[config.mk]
export PLATFORM = asap7
export DESIGN_NAME = voltage_sampler
export DESIGN_NICKNAME = d
export VERILOG_FILES = /design/src/rtl/vsamp_pkg.sv /design/src/rtl/sample_tick_gen.sv /design/src/rtl/voltage_sampler.sv
export SDC_FILE = /design/constraint.sdc
export NUM_CORES = 1
export LEC_CHECK = 0
export ABC_AREA = 1
export ABC_CLOCK_PERIOD_IN_PS = 300
export BUFFER_PORTS_ARGS = -buffer_cell BUFx2_ASAP7_75t_R
export CAP_MARGIN = 20
export CORE_ASPECT_RATIO = 0.5
export CORE_MARGIN = 1
export CORE_UTILIZATION = 55
export CORNER = TC
export DETAILED_ROUTE_END_ITERATION = 6
export HOLD_SLACK_MARGIN = 12.0
export MAX_ROUTING_LAYER = M5
export PLACE_DENSITY = 0.77
export SETUP_SLACK_MARGIN = 10.0
export SLEW_MARGIN = 20
export SYNTH_ARGS = -nofsm -noshare
export SYNTH_HDL_FRONTEND = slang
export SYNTH_SLANG_ARGS = --single-unit
[constraint.sdc]
# times in ps, capacitances in fF
create_clock -name clk -period 300 [get_ports clk]
set_clock_uncertainty 5 [all_clocks]
set_input_delay 15 -clock clk [delete_from_list [all_inputs] [get_ports clk]]
set_output_delay 15 -clock clk [all_outputs]
set_load 10 [all_outputs]
[src/rtl/vsamp_pkg.sv]
// Shared definitions for the voltage sampler: FSM state encoding, output
// width and a counter-width helper.
package vsamp_pkg;

    localparam int VOL_W = 8;

    typedef enum logic [2:0] {
        IDLE      = 3'd0,
        WAIT_TICK = 3'd1,
        CONVERT   = 3'd2,
        WAIT_DONE = 3'd3,
        UPDATE    = 3'd4,
        FAULT     = 3'd5
    } vsamp_state_t;

    // Bits needed for a counter holding 0 .. count-1 (never less than one bit).
    function automatic int cnt_w(input int count);
        return (count <= 2) ? 1 : $clog2(count);
    endfunction

endpackage

[src/rtl/sample_tick_gen.sv]
// Conversion pacing divider. While enable is high it counts down from
// SAMPLE_DIV-1 and raises a one-cycle tick at zero; the first tick lands
// SAMPLE_DIV cycles after enable rises. Dropping enable clears the counter.
module sample_tick_gen
    import vsamp_pkg::*;
#(
    parameter int SAMPLE_DIV = 100
) (
    input  logic clk,
    input  logic rst_n,
    input  logic enable,
    output logic tick
);

    localparam int CW = cnt_w(SAMPLE_DIV);
    localparam logic [CW-1:0] RELOAD = CW'(SAMPLE_DIV - 1);

    logic [CW-1:0] count_reg;
    logic          armed_reg;

    // Load on the first enabled edge, then count down and wrap at zero
    always_ff @(posedge clk or negedge rst_n) begin
        if (!rst_n) begin
            count_reg <= '0;
            armed_reg <= 1'b0;
        end else if (!enable) begin
            count_reg <= '0;
            armed_reg <= 1'b0;
        end else if (!armed_reg) begin
            count_reg <= RELOAD;
            armed_reg <= 1'b1;
        end else if (count_reg == '0) begin
            count_reg <= RELOAD;
        end else begin
            count_reg <= count_reg - 1'b1;
        end
    end

    // The zero-count is only meaningful once the counter has been loaded
    assign tick = enable && armed_reg && (count_reg == '0);

endmodule

[src/rtl/voltage_sampler.sv]
// Supply-voltage sampler feeding the brownout rate detector. Paces ADC
// conversions, scales results to 8 bits, primes and gates the detector
// enable, and latches a sticky fault when the ADC stops answering.
// Optional build macro VSAMP_AVG_EN: four-entry moving average of samples.
module voltage_sampler
    import vsamp_pkg::*;
#(
    parameter int SAMPLE_DIV = 100,
    parameter int ADC_W      = 10,
    parameter int TIMEOUT    = 64,
    parameter int PRIME      = 2
) (
    input  logic             clk,
    input  logic             rst_n,
    input  logic             enable,
    output logic             adc_start,
    input  logic             adc_done,
    input  logic [ADC_W-1:0] adc_data,
    output logic [VOL_W-1:0] vol_bus,
    output logic             bod_en,
    output logic             sample_stb,
    output logic             adc_fault
);

`ifdef VSAMP_AVG_EN
    // The detector must not see a partially filled averaging window
    localparam int PRIME_EFF = (PRIME > 4) ? PRIME : 4;
`else
    localparam int PRIME_EFF = PRIME;
`endif

    localparam int TW = cnt_w(TIMEOUT);
    localparam int PW = cnt_w(PRIME_EFF + 1);
    // Last WAIT_DONE cycle: the counter would reach TIMEOUT-1 on this edge
    localparam logic [TW-1:0] TO_LAST    = TW'(TIMEOUT - 2);
    localparam logic [PW-1:0] PRIME_FULL = PW'(PRIME_EFF);

    vsamp_state_t     state_reg, state_next;
    logic             tick;
    logic             pending_reg;
    logic             go;
    logic             to_expire;
    logic             accept;
    logic             timed_out;
    logic [TW-1:0]    to_cnt_reg;
    logic [ADC_W-1:0] cap_reg;
    logic [PW-1:0]    prime_reg, prime_inc;
    logic [VOL_W-1:0] vol_reg, scaled;
    logic             stb_reg, bod_en_reg, fault_reg;
    logic             unused_lsbs;

    sample_tick_gen #(
        .SAMPLE_DIV(SAMPLE_DIV)
    ) u_tick (
        .clk   (clk),
        .rst_n (rst_n),
        .enable(enable),
        .tick  (tick)
    );

    assign go        = tick || pending_reg;
    assign to_expire = (to_cnt_reg == TO_LAST);
    // adc_done beats a simultaneous timeout expiry
    assign accept    = (state_reg == WAIT_DONE) && adc_done;
    assign timed_out = (state_reg == WAIT_DONE) && !adc_done && to_expire;
    assign prime_inc = (prime_reg == PRIME_FULL) ? prime_reg : prime_reg + 1'b1;

    // State register
    always_ff @(posedge clk or negedge rst_n) begin
        if (!rst_n) begin
            state_reg <= IDLE;
        end else begin
            state_reg <= state_next;
        end
    end

    // Next-state decode and the conversion request strobe
    always_comb begin
        state_next = state_reg;
        adc_start  = 1'b0;
        case (state_reg)
            IDLE: begin
                if (enable) state_next = WAIT_TICK;
            end
            WAIT_TICK: begin
                if (go) state_next = CONVERT;
            end
            CONVERT: begin
                adc_start  = 1'b1;
                state_next = WAIT_DONE;
            end
            WAIT_DONE: begin
                if (adc_done) begin
                    state_next = UPDATE;
                end else if (to_expire) begin
                    state_next = FAULT;
                end
            end
            UPDATE: begin
                state_next = WAIT_TICK;
            end
            FAULT: begin
                state_next = FAULT;
            end
            default: begin
                state_next = IDLE;
            end
        endcase
        // Run control overrides everything, including a conversion in flight
        if (!enable) state_next = IDLE;
    end

    // One-deep memory for a tick that arrives while a conversion is busy
    always_ff @(posedge clk or negedge rst_n) begin
        if (!rst_n) begin
            pending_reg <= 1'b0;
        end else if (!enable || state_reg == WAIT_TICK) begin
            pending_reg <= 1'b0;
        end else if (tick) begin
            pending_reg <= 1'b1;
        end
    end

    // Conversion timeout counter, restarted at every request
    always_ff @(posedge clk or negedge rst_n) begin
        if (!rst_n) begin
            to_cnt_reg <= '0;
        end else if (!enable || state_reg == CONVERT) begin
            to_cnt_reg <= '0;
        end else if (state_reg == WAIT_DONE && !to_expire) begin
            to_cnt_reg <= to_cnt_reg + 1'b1;
        end
    end

    // Capture the ADC result in the cycle adc_done is seen
    always_ff @(posedge clk or negedge rst_n) begin
        if (!rst_n) begin
            cap_reg <= '0;
        end else if (enable && accept) begin
            cap_reg <= adc_data;
        end
    end

`ifdef VSAMP_AVG_EN
    logic [ADC_W-1:0] hist_reg [3];
    logic [ADC_W+1:0] sum;
    logic [ADC_W-1:0] avg;

    // Window = newest capture plus the three previous accepted samples
    always_comb begin
        sum = {2'b00, cap_reg} + {2'b00, hist_reg[0]}
            + {2'b00, hist_reg[1]} + {2'b00, hist_reg[2]};
    end

    assign avg         = sum[ADC_W+1:2];
    assign scaled      = avg[ADC_W-1 -: VOL_W];
    assign unused_lsbs = ^sum;

    // Sample history shifts once per published sample; empties when stopped
    always_ff @(posedge clk or negedge rst_n) begin
        if (!rst_n) begin
            for (int i = 0; i < 3; i++) hist_reg[i] <= '0;
        end else if (!enable) begin
            for (int i = 0; i < 3; i++) hist_reg[i] <= '0;
        end else if (state_reg == UPDATE) begin
            hist_reg[0] <= cap_reg;
            hist_reg[1] <= hist_reg[0];
            hist_reg[2] <= hist_reg[1];
        end
    end
`else
    assign scaled      = cap_reg[ADC_W-1 -: VOL_W];
    assign unused_lsbs = ^cap_reg;
`endif

    // Publish samples, count priming and manage the detector enable and fault
    always_ff @(posedge clk or negedge rst_n) begin
        if (!rst_n) begin
            vol_reg    <= '0;
            stb_reg    <= 1'b0;
            prime_reg  <= '0;
            bod_en_reg <= 1'b0;
            fault_reg  <= 1'b0;
        end else if (!enable) begin
            // vol_reg deliberately keeps the last published sample
            stb_reg    <= 1'b0;
            prime_reg  <= '0;
            bod_en_reg <= 1'b0;
            fault_reg  <= 1'b0;
        end else begin
            stb_reg <= 1'b0;
            if (state_reg == UPDATE) begin
                vol_reg   <= scaled;
                stb_reg   <= 1'b1;
                prime_reg <= prime_inc;
                if (prime_inc == PRIME_FULL) bod_en_reg <= 1'b1;
            end
            if (timed_out) begin
                fault_reg  <= 1'b1;
                bod_en_reg <= 1'b0;
            end
        end
    end

    assign vol_bus    = vol_reg;
    assign sample_stb = stb_reg;
    assign bod_en     = bod_en_reg;
    assign adc_fault  = fault_reg;

endmodule
Word level (Yosys, flattened, before mapping)
Cells that the tools add are included.

operators by class
  add/subtract/negate cells = 3
  multiply operators = 0
  div/mod/pow operators = 0
  $lt $le $gt $ge = 0
  equal/unequal tests = 14
  shifts and indexed selects = 0
  multiplexer cells = 25
  bitwise logic cells = 0
  reduce and logical (&&, ||, !) cells = 21

operators with widths
  kind                   count
  $mux W7                3
  $pmux W3 S5            1
  $mux W1                12
  $mux W3                4
  $mux W6                2
  $logic_and A1 B1 Y1    7
  $logic_not A7 Y1       1
  $sub A7 B1 Y7 const B  1
  $add A6 B1 Y6 const B  1
  $eq A3 B2 Y1 const B   2
  $eq A3 B3 Y1 const B   2
  $eq A6 B6 Y1 const B   1
  $mux W2                3
  $ne A3 B1 Y1 const B   2
  $reduce_and A2 Y1      3
  $eq A2 B2 Y1 const B   2
  $ne A2 B1 Y1 const B   2
  $ne A4 B4 Y1 const B   1
  $reduce_bool A2 Y1     2
  $eq A3 B1 Y1 const B   1
  $logic_not A1 Y1       3
  $logic_not A3 Y1       1
  $logic_or A1 B1 Y1     3
  $ne A3 B3 Y1 const B   1
  other kinds (2)        2

word-level totals
  bits in registers = 41
  latch bits = 0
  RAM bits = 0
  bits in read-only memories = 0
  bits of input ports = 14
  logic and storage cells = 74
  memories kept = 0

Longest topological paths before layout
Gate-level depths: netlist (run 1).

  depth after elaboration = 7
  mapped depth = 8
  gate-level depth less buffers = 7

Modules after synthesis
A second synthesis (run 1) with hierarchy kept.

unflattened totals
  cells, all modules = 202
  area total of the unflattened synthesis = 30.589 um^2

by module, submodules not included
  module           times used  cells an instance  area an instance (um^2)
  voltage_sampler  1           164                24.422
  sample_tick_gen  1           38                 6.167

Worst setup path after synthesis (run 1)
OpenSTA, ideal clock, no wires.

  path type = register -> register
  start point = reg state_reg[1]
  end point = reg cap_reg[7]
  setup time = 27.6 ps
  arrival time = 226.3 ps
  path slack = 41.1 ps
  stages on the path, launching flop included = 9
  clock period less this slack = 258.9 ps
  path through = DFFASRHQNx1 > INVx2 > AND3x1 > BUFx6f > AND3x1 > BUFx6f > BUFx12f > NAND2x2 > OAI21x1

on the way
  word-level cells in the longest chain between the ends = 3

ends and longest elaborated chain
  what                    line                    text
  start, declared         voltage_sampler.sv:38   vsamp_state_t state_reg, state_next;
  start signal, assigned  voltage_sampler.sv:73   state_reg <= state_next;
  $eq A3 B2 Y1            voltage_sampler.sv:64   assign accept = (state_reg == WAIT_DONE) && adc_done;
  $logic_and A1 B1 Y1     voltage_sampler.sv:64
  $logic_and A1 B1 Y1     voltage_sampler.sv:139  end else if (enable && accept) begin
  end signal, assigned    voltage_sampler.sv:140  cap_reg <= adc_data;
  end, declared           voltage_sampler.sv:46   logic [ADC_W-1:0] cap_reg;

No other way between the ends.
A chain may end at the register's enable or synchronous reset.

Worst setup path after layout (run 1)
  start point = reg state_reg[2]
  end point = reg cap_reg[4]

Same word-level chain as after synthesis.

==> results.json, run 1 <==
{
  "status": "completed",
  "vdd_drop_max_mv": 8.355,
  "ys_warn_count": 1,
  "grt_usage_pct": 8.947,
  "nFillCells": 236,
  "wire_per_inst_um": 1.355,
  "wl_m4_um": 38,
  "die_height_um": 7.186,
  "synth_ff_type": "DFFASRHQNx1",
  "cts-htree-levels": 2,
  "io_pins": 26,
  "die_area_um2": 88.90,
  "synthesis.instances": 199,
  "required_ps": 333,
  "clockBufferDepth": 2,
  "synthArstFlopShare_pct": 100.0,
  "finalMaxSlewViolations": 0,
  "clk_latency_ps": 53,
  "fp.dieW_um": 12.37,
  "p_per_area_nw_per_um2": 11870,
  "synth_top_cell_area_share_pct": 49.98,
  "drt-initial-drc-count": 26,
  "yosys-top-cells-count": "DFFASRHQNx1, NOR2x1, INVx1, NAND2x1, AO21x1",
  "yosysSeqAreaShare_pct": 49.98,
  "start_kind": "register",
  "rsz0062_at_grt": "no",
  "cp_max_fo": 16,
  "tns_ps": 0,
  "setup_ws_ps": 24.81,
  "core_area_um2": 50.13,
  "ys_ff_latch": 39,
  "cp.arrival_ps": 308,
  "num_antenna_cells": 0,
  "tightestPinTransition_ps": 174.0,
  "firstDrtPassIters": 3,
  "max_clock_freq_mhz": 3634,
  "drive_gt1_share_pct": 31.42,
  "finalInstanceArea_um2": 36.26,
  "p_leak_nw": 23.85,
  "initial_core_util_pct": 59.02,
  "grt_pass1_wl_um": 796,
  "rows": 18,
  "cts-root-buf": "BUFx2",
  "port_buffers": 23,
  "grt_max_degree": 40,
  "finalHoldViolations": 0,
  "dp.final_hpwl_um": 318.4,
  "cts_inserted_buffers": 5,
  "multi_input_area_um2": 12.47,
  "synth_area_leaders": "DFFASRHQNx1, NOR2x1, NAND2x1",
  "via_per_inst": 5.816,
  "nets": 309,
  "drt-m2-wl_um": 183,
  "cts_resized": 0,
  "place_area_um2": 33.33,
  "cts_sinks": 39,
  "max-cap-violations": 0,
  "postRouteAntennaNets": 0,
  "drc": 0,
  "vias": 1931,
  "synth.distinct_cells": 28,
  "synthesis.area_um2": 29.58,
  "setup_viol": 0,
  "ff_latch_area_um2": 14.78,
  "grt_pass1_vias": 1904,
  "m3RoutedLength_um": 213,
  "yosysMostFrequentCell": "DFFASRHQNx1",
  "synth_area_leader_cell": "DFFASRHQNx1",
  "grt_remaining_overflow": 0,
  "critPathCaptureType": "register",
  "finalCriticalPeriod_ps": 275.2,
  "syn-mean-instance-area_um2": 0.1487,
  "gp_congestion": 0.5531,
  "pre_cts_slack_ps": 30.04,
  "wirelength_um": 450,
  "period_share_pct": 91.73,
  "crit_type": "reg -> reg",
  "area_delta_synth_final_pct": 22.57,
  "clkSlewWorstSetupHoldPaths_ps": 36,
  "finalPower_mw": 0.4304,
  "holdCritPathClass": "in -> async",
  "cts_tree": "done",
  "relSlewSlack_pct": 45.62
}
==> metal layers <==
metal | part of all wire, % | global-route usage, % | vias up
M6 | 0 | - | 0
M3 | 47 | 13.56 | 83
M4 | 8.4 | 2.489 | 16
M7 | 0 | - | -
M2 | 41 | 15.43 | 1056
M1 | - | - | 776
M5 | 3.3 | 2.166 | 0
==> cells in the final DEF (no fill, tap or decap), drive strengths merged <==
cell / n
XOR2: 2
AND2: 8
AO22: 1
BUF: 63
AOI211: 1
NAND2: 21
OA22: 1
OAI21: 12
TIEHI: 39
NOR3: 1
NAND3: 4
OR2: 2
DFFASRHQN: 39
INV: 32
OA21: 8
AO21: 13
AOI21: 10
OR3: 2
XNOR2: 1
AND3: 8
NOR2: 28
==> worst max-delay path, cell delays in order (launching register included) <==
cell         delay [ps]
DFFASRHQNx1          85
AND3x1               54
AND3x1               38
BUFx6f               31
NAND2x1              15
OAI21x1               9
BUFx2                21
==> power by group <==
group          total [mW]  switching (mW)  internal, mW
sequential          0.190          0.0243         0.165
clock              0.0742          0.0512        0.0231
combinational       0.166           0.109        0.0577
==> logic make-up (layout without fill, tap and decap cells) <==
group,count (synthesis),count (layout),share of synthesized area [%]
DFF,39,39,49.98
and+or+nand+nor,74,74,23.71
AOI/OAI and AO/OA,46,46,16.81
buffers and inverters,36,95,7.738
xor gates and xnor gates,3,3,1.626
other,1,39,0.1479
==> final cells by class <==
type / count / share of cell area [%]
clock buffers: 6 / 1.206
clock inverters: 2 / 0.4021
inverters: 30 / 3.900
tie cells: 39 / 4.704
multi-input cells: 123 / 34.38
well taps: 36 / 2.895
repair buffers: 57 / 11.74
flip-flops and latches: 39 / 40.77
==> through the flow <==
stage,hold slack (ps),util [%],std cells
2_1_floorplan,-11.16,-,237
4_1_cts,12.95,72.16,331
3_3_place_gp,30.73,66.49,292
3_5_place_dp,31.03,66.49,292
6_report,12.68,72.34,332
5_1_grt,13.67,72.34,332
==> path summary, 6_finish.rpt <==
check	startpoint	end	slack [ps]	depth (start not counted)
worst min-delay path	rst_n	to_cnt_reg[5]$_DFFE_PN0P_	13	3
min in group clk	adc_done	state_reg[2]$_DFFE_PN0P_	14	6
max in group asynchronous	rst_n	vol_bus[3]$_DFFE_PN0P_	236	3
worst min register to register	cap_reg[8]$_DFFE_PN0P_	cap_reg[8]$_DFFE_PN0P_	51	1
worst max-delay path	state_reg[2]$_DFFE_PN0P_	cap_reg[4]$_DFFE_PN0P_	25	6
worst max register to register	state_reg[2]$_DFFE_PN0P_	cap_reg[4]$_DFFE_PN0P_	25	6
==> timing repair <==
action,CTS,global route
setup buffers,0,1
hold buffers,31,0
endpoints found under the hold margin,60,0
endpoints found under the setup margin,0,4
No activity file was read; power rests on OpenSTA's default activity.
==> run 2: changes to the inputs <==
- REMOVE_ABC_BUFFERS: unset -> 1
==> run 2 against run 1 <==
  * Global-route usage is 0.21 points higher
  * Largest cell class unchanged
  * Via count is 2.1% higher
  * Combinational power is 4% higher
  * Critical path type unchanged
  * Setup slack worse by 7.1 ps
  * Maximum frequency is 2.5% lower
  * Register-to-register slack worse by 7 ps
  * Highest routed layer unchanged
  * Sequential share of layout area hardly changed
  * Sequential cell count stayed put
  * Power hardly changed
==> results.json, run 2 (synthesized netlist as in run 1, its figures left out) <==
{
  "status": "completed",
  "reg2reg_depth": 7,
  "nFillCells": 240,
  "cp.arrival_ps": 314,
  "cts-htree-levels": 2,
  "setup_viol": 0,
  "firstDrtPassIters": 3,
  "cp_max_fo": 16,
  "grt_max_degree": 40,
  "wl_m4_um": 44,
  "grt_pass1_vias": 1963,
  "p_per_area_nw_per_um2": 11870,
  "core_area_um2": 50.13,
  "wire_per_inst_um": 1.369,
  "finalPower_mw": 0.4301,
  "gp_congestion": 0.5546,
  "port_buffers": 23,
  "r2r-start": "state_reg[0]$_DFFE_PN0P_",
  "clk_latency_ps": 52,
  "relSlewSlack_pct": 45.75,
  "period_share_pct": 94.11,
  "dp.final_hpwl_um": 317.8,
  "grt_pass1_wl_um": 811,
  "via_per_inst": 5.958,
  "r2r-end": "cap_reg[9]$_DFFE_PN0P_",
  "cts_tree": "done",
  "max-cap-violations": 0,
  "tns_ps": 0,
  "holdCritPathClass": "in -> async",
  "critPathCaptureType": "register",
  "finalHoldViolations": 0,
  "pre_cts_slack_ps": 31.75,
  "layout_commonest_cell": "BUFx2",
  "vdd_drop_max_mv": 4.027,
  "p_leak_nw": 23.99,
  "die_area_um2": 88.90,
  "num_antenna_cells": 0,
  "grt_remaining_overflow": 0,
  "rsz0062_at_grt": "no",
  "drc": 0,
  "area_delta_synth_final_pct": 22.42,
  "dp_cells": 293,
  "start_kind": "register",
  "initial_core_util_pct": 59.02,
  "drt-initial-drc-count": 47,
  "finalCriticalPeriod_ps": 282.3,
  "crit_type": "reg -> reg",
  "cts_sinks": 39,
  "r2r_slack_ps": 18,
  "holdWs_ps": 13.06,
  "die_height_um": 7.186,
  "setup_ws_ps": 17.67,
  "grt_usage_pct": 9.152,
  "nets": 310,
  "rows": 18,
  "drive_gt1_share_pct": 31.19,
  "cts_inserted_buffers": 5,
  "tightestPinTransition_ps": 173.6,
  "finalMaxSlewViolations": 0,
  "max_clock_freq_mhz": 3542,
  "clkSlewWorstSetupHoldPaths_ps": 35,
  "postRouteAntennaNets": 0,
  "drt-m2-wl_um": 174,
  "wirelength_um": 453,
  "stdcell_count": 331,
  "layout_common_cells": "BUFx2, DFFASRHQNx1, TIEHIx1, NOR2x1, INVx1",
  "vias": 1972,
  "io_pins": 26,
  "m3RoutedLength_um": 225,
  "required_ps": 331,
  "cts-root-buf": "BUFx2",
  "clockBufferDepth": 2,
  "fp.dieW_um": 12.37
}
==> run 2: worst max-delay path by stage <==
stage,startpoint,to,cells past startpoint
global placement,state_reg[0]$_DFFE_PN0P_,cap_reg[9]$_DFFE_PN0P_,6
floorplan,state_reg[1]$_DFFE_PN0P_,cap_reg[2]$_DFFE_PN0P_,5
global route,state_reg[0]$_DFFE_PN0P_,cap_reg[9]$_DFFE_PN0P_,7
detailed placement,state_reg[0]$_DFFE_PN0P_,cap_reg[3]$_DFFE_PN0P_,6
CTS,state_reg[0]$_DFFE_PN0P_,cap_reg[9]$_DFFE_PN0P_,7
finish,state_reg[0]$_DFFE_PN0P_,cap_reg[9]$_DFFE_PN0P_,7
==> run 2: timing repair <==
action | in CTS | in global routing
gates resized for setup | 0 | 0
setup endpoints to repair | 0 | 7
setup buffers | 0 | 1
endpoints found under the hold margin | 60 | 0
hold buffers | 31 | 0
==> run 2: report_power, final <==
group / switching (mW) / internal (mW) / leakage [nW] / total (mW)
logic: 0.111 / 0.0623 / 17.3 / 0.173
registers: 0.0249 / 0.166 / 6.21 / 0.191
clock network: 0.0478 / 0.0188 / 0.443 / 0.0666
==> run 2: layout make-up <==
cell class | instances | area, um^2 | share of cell area (%)
Tap cell | 36 | 1.050 | 2.899
Inverter | 30 | 1.414 | 3.905
Multi-Input combinational cell | 123 | 12.47 | 34.42
Clock inverter | 1 | 0.08748 | 0.2415
Sequential cell | 39 | 14.78 | 40.82
Timing Repair Buffer | 58 | 4.345 | 12.00
Clock buffer | 5 | 0.3645 | 1.006
Tie cell | 39 | 1.706 | 4.710
==> run 2: metrics by stage <==
| stage | area [um^2] | util, % |
|---|---|---|
| after floorplan | 30.37 | - |
| after global placement | 33.42 | 66.67 |
| after detailed placement | 33.42 | 66.67 |
| after CTS | 36.13 | 72.08 |
| after global routing | 36.22 | 72.25 |
| final | 36.22 | 72.25 |
==> run 2: layer usage <==
layer,share of wire [%],up-vias,track usage (%)
M2,38,1065,15.90
M1,-,776,-
M3,50,114,14.22
M6,0,0,-
M5,1.8,0,1.428
M4,9.7,17,2.715
M7,0,-,-
==> run 2: worst max-delay path: stages, from the launching register on <==
cell	delay, ps
DFFASRHQNx1	75
INVx1	19
AND3x1	49
AND3x1	37
BUFx6f	28
NAND2x1	16
OAI21x1	10
BUFx2	21
